$ cat config.mk
export PLATFORM = asap7
export DESIGN_NAME = pavana_resp_reorder_flat
export DESIGN_NICKNAME = d
export VERILOG_FILES = /design/src/rtl/pavana_resp_reorder_if.sv /design/src/rtl/pavana_resp_reorder.sv /design/src/flat_wrapper.sv
export SDC_FILE = /design/constraint.sdc
export NUM_CORES = 1
export LEC_CHECK = 0
export BUFFER_PORTS_ARGS = -buffer_cell BUFx4_ASAP7_75t_R
export CAP_MARGIN = 15
export CORE_MARGIN = 1
export CORE_UTILIZATION = 60
export CORNER = TC
export DETAILED_ROUTE_END_ITERATION = 12
export GPL_TIMING_DRIVEN = 0
export PLACE_DENSITY = 0.79
export SLEW_MARGIN = 20
export SYNTH_ARGS = -nofsm -noshare
export SYNTH_HDL_FRONTEND = slang
export SYNTH_SLANG_ARGS = --single-unit
$ cat constraint.sdc
# times in ps, capacitances in fF
create_clock -name clk_i -period 697 [get_ports clk_i]
set_input_delay 139.4 -clock clk_i [delete_from_list [all_inputs] [get_ports clk_i]]
set_output_delay 139.4 -clock clk_i [all_outputs]
set_load 0.5 [all_outputs]
$ cat src/rtl/pavana_resp_reorder_if.sv
// Bus bundle for the response reorder buffer: issue side, slave response side and
// the ordered valid/ready output with status.
interface pavana_resp_reorder_if #(
   parameter int unsigned TAG_WIDTH  = 2,
   parameter int unsigned DATA_WIDTH = 32,
   parameter int unsigned DEPTH_LOG  = 2
);
   logic                  issue_i;
   logic [TAG_WIDTH-1:0]  issue_tag_i;
   logic                  issue_full_o;
   logic                  resp_i;
   logic [TAG_WIDTH-1:0]  resp_tag_i;
   logic [DATA_WIDTH-1:0] resp_data_i;
   logic                  out_valid_o;
   logic                  out_ready_i;
   logic [TAG_WIDTH-1:0]  out_tag_o;
   logic [DATA_WIDTH-1:0] out_data_o;
   logic [DEPTH_LOG:0]    pending_o;
   logic                  err_o;

   modport slave (
      input  issue_i, issue_tag_i, resp_i, resp_tag_i, resp_data_i, out_ready_i,
      output issue_full_o, out_valid_o, out_tag_o, out_data_o, pending_o, err_o
   );

   modport master (
      output issue_i, issue_tag_i, resp_i, resp_tag_i, resp_data_i, out_ready_i,
      input  issue_full_o, out_valid_o, out_tag_o, out_data_o, pending_o, err_o
   );
endinterface

$ cat src/rtl/pavana_resp_reorder.sv
// Response reorder buffer: records issue order of read tags, buffers out-of-order
// responses and releases them in issue order through a registered valid/ready stage.
module pavana_resp_reorder #(
   parameter int unsigned TAG_WIDTH  = 2,
   parameter int unsigned DATA_WIDTH = 32,
   parameter int unsigned DEPTH_LOG  = 2,
   parameter int unsigned BYPASS_EN  = 1
) (
   input  logic                 clk_i,
   input  logic                 rst_i,
   pavana_resp_reorder_if.slave bus
);
   localparam int unsigned NTAG  = 1 << TAG_WIDTH;
   localparam int unsigned DEPTH = 1 << DEPTH_LOG;
   localparam int unsigned PW    = DEPTH_LOG + 1;

   logic [TAG_WIDTH-1:0]  fifo_q [DEPTH];
   logic [DATA_WIDTH-1:0] mem_q  [NTAG];
   logic [DEPTH_LOG-1:0]  wr_ptr_q, rd_ptr_q;
   logic [PW-1:0]         pending_q;
   logic [NTAG-1:0]       outstanding_q, outstanding_d;
   logic [NTAG-1:0]       stored_q, stored_d;
   logic                  out_valid_q;
   logic [TAG_WIDTH-1:0]  out_tag_q;
   logic [DATA_WIDTH-1:0] out_data_q;
   logic                  err_q;

   logic                  full, empty, slot, bypass_hit, rel, use_bypass;
   logic                  issue_ok, resp_ok, err_set;
   logic [TAG_WIDTH-1:0]  head;

   // Accept/release decisions; full is taken from the pre-pop count
   always_comb begin
      full          = (pending_q == PW'(DEPTH));
      empty         = (pending_q == '0);
      head          = fifo_q[rd_ptr_q];
      resp_ok       = bus.resp_i & outstanding_q[bus.resp_tag_i] & ~stored_q[bus.resp_tag_i];
      bypass_hit    = (BYPASS_EN != 0) & resp_ok & (bus.resp_tag_i == head);
      slot          = ~out_valid_q | bus.out_ready_i;
      rel           = ~empty & slot & (stored_q[head] | bypass_hit);
      use_bypass    = rel & ~stored_q[head];
      // a tag being released this cycle may be reissued in the same cycle
      issue_ok      = bus.issue_i & ~full &
                      (~outstanding_q[bus.issue_tag_i] | (rel & (bus.issue_tag_i == head)));
      err_set       = (bus.issue_i & ~issue_ok) | (bus.resp_i & ~resp_ok);
      outstanding_d = outstanding_q;
      stored_d      = stored_q;
      if (rel) begin
         outstanding_d[head] = 1'b0;
         stored_d[head]      = 1'b0;
      end
      if (resp_ok & ~use_bypass) stored_d[bus.resp_tag_i] = 1'b1;
      if (issue_ok) outstanding_d[bus.issue_tag_i] = 1'b1;
   end

   // Control state and registered output stage
   always_ff @(posedge clk_i or negedge rst_i) begin
      if (!rst_i) begin
         wr_ptr_q      <= '0;
         rd_ptr_q      <= '0;
         pending_q     <= '0;
         outstanding_q <= '0;
         stored_q      <= '0;
         out_valid_q   <= 1'b0;
         out_tag_q     <= '0;
         out_data_q    <= '0;
         err_q         <= 1'b0;
      end else begin
         outstanding_q <= outstanding_d;
         stored_q      <= stored_d;
         pending_q     <= pending_q + PW'(issue_ok) - PW'(rel);
         err_q         <= err_q | err_set;
         if (issue_ok) wr_ptr_q <= wr_ptr_q + DEPTH_LOG'(1);
         if (rel) begin
            rd_ptr_q    <= rd_ptr_q + DEPTH_LOG'(1);
            out_valid_q <= 1'b1;
            out_tag_q   <= head;
            out_data_q  <= use_bypass ? bus.resp_data_i : mem_q[head];
         end else if (slot) begin
            out_valid_q <= 1'b0;
         end
      end
   end

   // Storage arrays carry no reset; validity lives in the bitmaps and pointers
   always_ff @(posedge clk_i) begin
      if (issue_ok) fifo_q[wr_ptr_q] <= bus.issue_tag_i;
      if (resp_ok) mem_q[bus.resp_tag_i] <= bus.resp_data_i;
   end

   assign bus.issue_full_o = full;
   assign bus.out_valid_o  = out_valid_q;
   assign bus.out_tag_o    = out_tag_q;
   assign bus.out_data_o   = out_data_q;
   assign bus.pending_o    = pending_q;
   assign bus.err_o        = err_q;
endmodule

$ cat src/flat_wrapper.sv
// flat-port wrapper written by rule: the top's interface ports become plain ports
module pavana_resp_reorder_flat 
#(
   parameter int unsigned TAG_WIDTH  = 2,
   parameter int unsigned DATA_WIDTH = 32,
   parameter int unsigned DEPTH_LOG  = 2,
   parameter int unsigned BYPASS_EN  = 1
)
  (clk_i, rst_i, bus_issue_i, bus_issue_tag_i, bus_resp_i, bus_resp_tag_i, bus_resp_data_i, bus_out_ready_i, bus_issue_full_o, bus_out_valid_o, bus_out_tag_o, bus_out_data_o, bus_pending_o, bus_err_o);
  pavana_resp_reorder_if #(.TAG_WIDTH(TAG_WIDTH), .DATA_WIDTH(DATA_WIDTH), .DEPTH_LOG(DEPTH_LOG)) bus_i ();
  input  logic clk_i;
  input  logic rst_i;
  input wire logic [$bits(bus_i.issue_i)-1:0] bus_issue_i;
  input wire logic [$bits(bus_i.issue_tag_i)-1:0] bus_issue_tag_i;
  input wire logic [$bits(bus_i.resp_i)-1:0] bus_resp_i;
  input wire logic [$bits(bus_i.resp_tag_i)-1:0] bus_resp_tag_i;
  input wire logic [$bits(bus_i.resp_data_i)-1:0] bus_resp_data_i;
  input wire logic [$bits(bus_i.out_ready_i)-1:0] bus_out_ready_i;
  output wire logic [$bits(bus_i.issue_full_o)-1:0] bus_issue_full_o;
  output wire logic [$bits(bus_i.out_valid_o)-1:0] bus_out_valid_o;
  output wire logic [$bits(bus_i.out_tag_o)-1:0] bus_out_tag_o;
  output wire logic [$bits(bus_i.out_data_o)-1:0] bus_out_data_o;
  output wire logic [$bits(bus_i.pending_o)-1:0] bus_pending_o;
  output wire logic [$bits(bus_i.err_o)-1:0] bus_err_o;
  assign bus_i.issue_i = bus_issue_i;
  assign bus_i.issue_tag_i = bus_issue_tag_i;
  assign bus_i.resp_i = bus_resp_i;
  assign bus_i.resp_tag_i = bus_resp_tag_i;
  assign bus_i.resp_data_i = bus_resp_data_i;
  assign bus_i.out_ready_i = bus_out_ready_i;
  assign bus_issue_full_o = bus_i.issue_full_o;
  assign bus_out_valid_o = bus_i.out_valid_o;
  assign bus_out_tag_o = bus_i.out_tag_o;
  assign bus_out_data_o = bus_i.out_data_o;
  assign bus_pending_o = bus_i.pending_o;
  assign bus_err_o = bus_i.err_o;
  pavana_resp_reorder #(.TAG_WIDTH(TAG_WIDTH), .DATA_WIDTH(DATA_WIDTH), .DEPTH_LOG(DEPTH_LOG), .BYPASS_EN(BYPASS_EN)) u_core (.clk_i(clk_i), .rst_i(rst_i), .bus(bus_i));
endmodule
==> out/results.tsv, run 1 <==
metric	value	unit
clk_path_buf_depth	2	
cts-root-buf	BUFx4	
antenna_cells	0	
maxCapViolCount	0	
grt_overflow_total	0	
synth.distinct_cells	37	
fin_nets	1142	
synth_top_area_share	30.3	%
portBuffers	78	
preCtsSetupSlack	190	ps
fin_skew	6.93	ps
rows	54	
setup_ws	249	ps
power.leakage	117	nW
final_hold_viol_count	0	
ir_drop	4.01	mV
hold_class	reg2reg	
drtAntennaViolNets	0	
end_kind	flip-flop	
drt-total-wl	2680	um
finalCritPeriodShare	64.3	%
numCtsBuffers	17	
hpwl	1840	um
placed_area	144	um^2
post_cts_resized	0	
hold_buffers	0	
die_h	16.8	um
viasPerCell	7.44	
dr.pass1.iters	4	
grt_pass1_vias	8303	
clock.fmax	2.23	GHz
drive_above_1_share	35.7	%
ys_warn_count	1	
relSlewSlack	58.5	%
ios	81	
start_util	61.1	%
fp.dieW	16.8	um
slew_violations	0	
powerDensity	14700	nW/um^2
yosysTopAreaCell	DFFHQNx1	
globalplace.congestion	0.554	
fin_tns_setup	0	ps
required	764	ps
grt_max_degree	52	
start_kind	flip-flop	
status	finished, final reports clean	
core_area	214	um^2
syn_avg_cell_area	0.137	um^2
final.min_clock_period	448	ps
critPathKind	reg2reg	
netlist_top_cells_area	DFFHQNx1 (30%), DFFASRHQNx1 (15%), AO21x1 (7.2%)	
cts_setup_buffers	0	
ys_ff_latch	187	
whs	52.4	ps
drcViolationCount	0	
clk_pin_slew	21	ps
synth_area	131	um^2
seq_area_frac_synth	45.1	%
grt_pass1_wl	4240	um
netlist_instances	953	
cp_max_fo	10	
drt_iter0_markers	239	
cts.sinks	187	
cts-htree-levels	4	
reg2reg_slack	249	ps
area_growth	14.7	%
clk_latency	87	ps
cp.arrival	515	ps
rsz0062_at_grt	no	
finalSetupViolations	0	
yosys_most_used_dff	DFFHQNx1	
design_area	150	um^2
grt.total_usage	11.7	%
via_count	9086	
wl_per_cell	2.19	um
worstMarginPinSlew	133	ps
die_area	281	um^2
cts_tree	built	
async_reset_ff_share	27.3	%
[stage by stage]
step	utilization (%)	instances	total power (W)
CTS	70.1	1221	0.00221
finish	70.1	1221	0.00221
global route	70.1	1221	0.00228
floorplan	-	1003	0.00173
detailed placement	67.3	1189	0.00193
global placement	67.3	1189	0.00192
[state kept, by name, summed over array words and instances, names as in the netlist]
register	count
u_core.mem_q	128
u_core.bus.err_o	1
u_core.fifo_q	8
u_core.bus.pending_o	3
u_core.outstanding_q	4
u_core.bus.out_tag_o	2
u_core.wr_ptr_q	2
u_core.rd_ptr_q	2
u_core.bus.out_valid_o	1
u_core.stored_q	4
u_core.bus.out_data_o	32
[metal layers]
metal	wire length, um	vias up	GRT usage, %
M7	0	-	0
M6	0	0	0
M5	57	0	2.46
M4	248	68	2.54
M3	1330	567	23.8
M2	1040	4985	28.2
M1	-	3466	-
[final cells by class]
class	instances	area [um^2]
plain buffers	74	6.04
clock buffers	24	5.00
clock inverters	8	0.991
fillers	1118	64.0
inverters	62	2.74
multi-input cells	629	63.0
flip-flops and latches	187	59.0
well taps	108	3.15
tie cells	51	2.23
repair buffers	78	7.96
[critical path, stage by stage, from the launching register on]
cell	delay, ps
DFFASRHQNx1	62
BUFx6f	26
INVx1	16
AO211x2	49
NAND2x2	29
AO211x2	31
OA211x2	38
BUFx6f	22
OAI21x1	37
BUFx6f	35
AND2x2	24
FAx1	19
XNOR2x2	34
[cell usage after synthesis, drive strengths merged (34+ instances only)]
cell type / count
AND2: 74
AO21: 108
AO221: 35
BUF: 74
DFFASRHQN: 51
DFFHQN: 136
INV: 62
NAND2: 79
NOR2: 99
OA21: 72
OA211: 38
OAI21: 34
OR3: 42
[cell families after synthesis]
logic type      Yosys count  share of synthesized area [%]
xor+xnor                 11                           1.35
other cells               1                         0.0334
simple gates            313                           21.6
flops                   187                           45.1
buf+inv                 136                           6.71
fa+ha+maj                 1                          0.156
compound gates          304                           25.1
[cells in the final DEF (no fill, tap or decap), types with 11 or more instances in the layout]
cell type	count
DFFHQNx1	136
AO21x1	108
NOR2x1	98
BUFx4	80
NAND2x1	78
AND2x2	72
OA21x2	72
INVx1	60
BUFx2	59
DFFASRHQNx1	51
TIEHIx1	51
OR3x1	42
OA211x2	38
AO221x1	35
OAI21x1	34
BUFx10	18
XNOR2x2	11
[where the power goes]
group	switching (W)	internal, W	leakage, nW
clock network	0.000123	0.000155	8.45
logic	0.000533	0.000664	68.8
registers	0.000114	0.000616	40.0
[final timing paths]
check	from	endpoint	cells after the start
setup / recovery	u_core.rd_ptr_q[0]$_DFFE_PN0P_	u_core.bus.pending_o[2]$_DFF_PN0_	12
hold / removal	u_core.fifo_q[3][1]$_DFFE_PP_	u_core.fifo_q[3][1]$_DFFE_PP_	1
setup reg to reg	u_core.rd_ptr_q[0]$_DFFE_PN0P_	u_core.bus.pending_o[2]$_DFF_PN0_	12
hold reg to reg	u_core.fifo_q[3][1]$_DFFE_PP_	u_core.fifo_q[3][1]$_DFFE_PP_	1
max in group asynchronous	rst_i	u_core.bus.out_data_o[6]$_DFFE_PN0P_	1
min in group asynchronous	rst_i	u_core.bus.out_data_o[28]$_DFFE_PN0P_	1
Power figures use the tool's default switching activity.
==> run 2, diff against run 1 <==
clock period = 430 ps   (was 697 ps; I/O delays follow)
==> out/results.tsv, run 2 (synthesis gave the netlist of run 1 again) <==
metric	value	unit	change
status	finished, final reports clean		unchanged
powerDensity	23800	nW/um^2	was 14,700 nW/um^2
placed_area	144	um^2	unchanged
ios	81		unchanged
final_cell_mix	DFFHQNx1 (136), AO21x1 (108), NOR2x1 (97), BUFx4 (80), NAND2x1 (78)		was DFFHQNx1 (136), AO21x1 (108), NOR2x1 (98), BUFx4 (80), NAND2x1 (78)
drcViolationCount	0		unchanged
die_area	281	um^2	unchanged
clock.fmax	2.37	GHz	was 2.23 GHz
cts-htree-levels	4		unchanged
worstMarginPinSlew	133	ps	about the same
stdcell_count	1228		was 1,221
drtAntennaViolNets	0		unchanged
end_kind	flip-flop		unchanged
fp.dieW	16.8	um	unchanged
fin_skew	7.44	ps	was 6.93 ps
pwr-share-comb	54.5	%	was 54.3%
design_area	151	um^2	was 150 um^2
area_growth	15.3	%	was 14.7%
rows	54		unchanged
wl_m3	1350	um	was 1330 um
die_h	16.8	um	unchanged
cp.arrival	503	ps	was 515 ps
wl_m2	1030	um	was 1040 um
portBuffers	78		unchanged
internal_power	0.00234	W	was 0.00144 W
routed.top_layer	M5		unchanged
clk_pin_slew	20	ps	was 21 ps
finalSetupViolations	0		unchanged
cp_max_fo	9		was 10
start_kind	flip-flop		unchanged
maxCapViolCount	0		unchanged
finalCritPeriodShare	98.3	%	was 64.3%
critPathKind	reg2reg		unchanged
largest_register_ffs	128		unchanged
drt_iter0_markers	214		was 239
antenna_cells	0		unchanged
required	510	ps	was 764 ps
core_area	214	um^2	unchanged
final_common_cell	DFFHQNx1		unchanged
clk_path_buf_depth	2		unchanged
wl_m4	265	um	was 248 um
viasPerCell	7.47		was 7.44
drt-total-wl	2700	um	was 2680 um
hpwl	1840	um	unchanged
grt_max_degree	52		unchanged
dp_cells	1189		unchanged
drive_above_1_share	36.3	%	was 35.7%
numCtsBuffers	17		unchanged
fin_nets	1149		was 1,142
p_sw_share	34.9	%	about the same
final_hold_viol_count	0		unchanged
final.min_clock_period	423	ps	was 448 ps
via_count	9178		was 9,086
grt_pass1_vias	8329		was 8,303
critPathBufInv	3		was 4
ir_drop	6.50	mV	was 4.01 mV
rsz0062_at_grt	no		unchanged
dr.pass1.iters	4		unchanged
cts-root-buf	BUFx4		unchanged
cp_slowest_cell	DFFASRHQNx1		unchanged
switchingPower	0.00126	W	was 0.000771 W
crit_chain	BUFx6f -> INVx1 -> AO211x2 -> NAND2x2 -> AO211x2 -> OA211x2 -> BUFx6f -> NOR2x2 -> XNOR2x2 -> AND2x2 -> FAx1 -> XNOR2x2		was BUFx6f -> INVx1 -> AO211x2 -> NAND2x2 -> AO211x2 -> OA211x2 -> BUFx6f -> OAI21x1 -> BUFx6f -> AND2x2 -> FAx1 -> XNOR2x2
clkPwrFrac	12.6	%	about the same
registers.top_by_ff_count	u_core.mem_q		unchanged
clk_latency	89	ps	was 87 ps
start_util	61.1	%	unchanged
power.leakage	118	nW	was 117 nW
critPathTopFamily	compound AO/OA/AOI/OAI gates		unchanged
cts.sinks	187		unchanged
grt.total_usage	11.7	%	about the same
wl_per_cell	2.20	um	was 2.19 um
slew_violations	0		unchanged
cts_tree	built		unchanged
seqPwrFrac	32.9	%	was 33.1%
grt_pass1_wl	4250	um	was 4240 um
globalplace.congestion	0.554		unchanged
hold_class	in2async		was reg2reg
grt_overflow_total	0		unchanged
relSlewSlack	58.3	%	was 58.5%
critical-path-max-stage-delay	62	ps	about the same
## run 2: changes by cell type in the layout (fill, tap and decap cells not counted), sizes merged
cell  before  now
BUF      176  183
## run 2: through the flow
stage / setup TNS [ps] / hold WS, ps / total power [W] / worst slack (ps) / utilization, %
after floorplan: 0 / 50.7 / 0.00281 / 2.67 / -
after global placement: -81.7 / 52.6 / 0.00312 / -23.0 / 67.3
after detailed placement: -79.6 / 53.1 / 0.00313 / -23.3 / 67.3
after CTS: 0 / 21.8 / 0.00359 / 9.72 / 70.4
after global routing: 0 / 19.9 / 0.00371 / 0.873 / 70.4
final: 0 / 19.3 / 0.00360 / 7.31 / 70.4
## run 2: layer usage
layer | vias to the layer above | GRT usage [%]
M7 | - | 0
M6 | 0 | 0
M5 | 0 | 2.46
M4 | 62 | 2.59
M3 | 562 | 23.8
M2 | 5074 | 28.1
M1 | 3480 | -
## run 2: layout make-up
type | instances | area [um^2]
Buffer | 74 | 6.05
Clock buffer | 24 | 5.00
Clock inverter | 8 | 0.991
Fill cell | 1118 | 63.3
Inverter | 62 | 2.76
Multi-Input combinational cell | 629 | 63.1
Sequential cell | 187 | 59.0
Tap cell | 108 | 3.15
Tie cell | 51 | 2.23
Timing Repair Buffer | 85 | 8.57
## run 2: worst register-to-register path, stage delays in order, from the launching register on
cell         delay, ps
DFFASRHQNx1         62
BUFx6f              26
INVx1               17
AO211x2             43
NAND2x2             26
AO211x2             31
OA211x2             39
BUFx6f              22
NOR2x2              22
XNOR2x2             39
AND2x2              21
FAx1                24
XNOR2x2             43
## run 2: repair_timing
| action | in CTS | in global routing |
|---|---|---|
| setup buffers | 6 | 1 |
| gates resized for setup | 1 | 2 |
| endpoints found under the setup margin | 2 | 5 |
| hold buffers | 0 | 0 |
| pin swaps | 1 | 1 |
## run 2: power by group through the flow
stage	clock network [W]	logic, W	registers (W)
3_5_place_dp	0	0.00193	0.00120
5_1_grt	0.000468	0.00205	0.00120
6_report	0.000452	0.00196	0.00118
3_3_place_gp	0	0.00192	0.00120
4_1_cts	0.000454	0.00196	0.00118
2_1_floorplan	0	0.00163	0.00118
## run 2: worst paths after layout
check | start | to | slack (ps) | cells after the start
min reg2reg | u_core.fifo_q[3][1]$_DFFE_PP_ | u_core.fifo_q[3][1]$_DFFE_PP_ | 52 | 1
min in group clk_i | bus_issue_i | u_core.bus.err_o$_DFF_PN0_ | 27 | 2
max | u_core.rd_ptr_q[0]$_DFFE_PN0P_ | u_core.bus.pending_o[2]$_DFF_PN0_ | 7 | 12
max in group asynchronous | rst_i | u_core.bus.out_data_o[6]$_DFFE_PN0P_ | 368 | 1
min | rst_i | u_core.bus.out_data_o[28]$_DFFE_PN0P_ | 19 | 1
max reg2reg | u_core.rd_ptr_q[0]$_DFFE_PN0P_ | u_core.bus.pending_o[2]$_DFF_PN0_ | 7 | 12
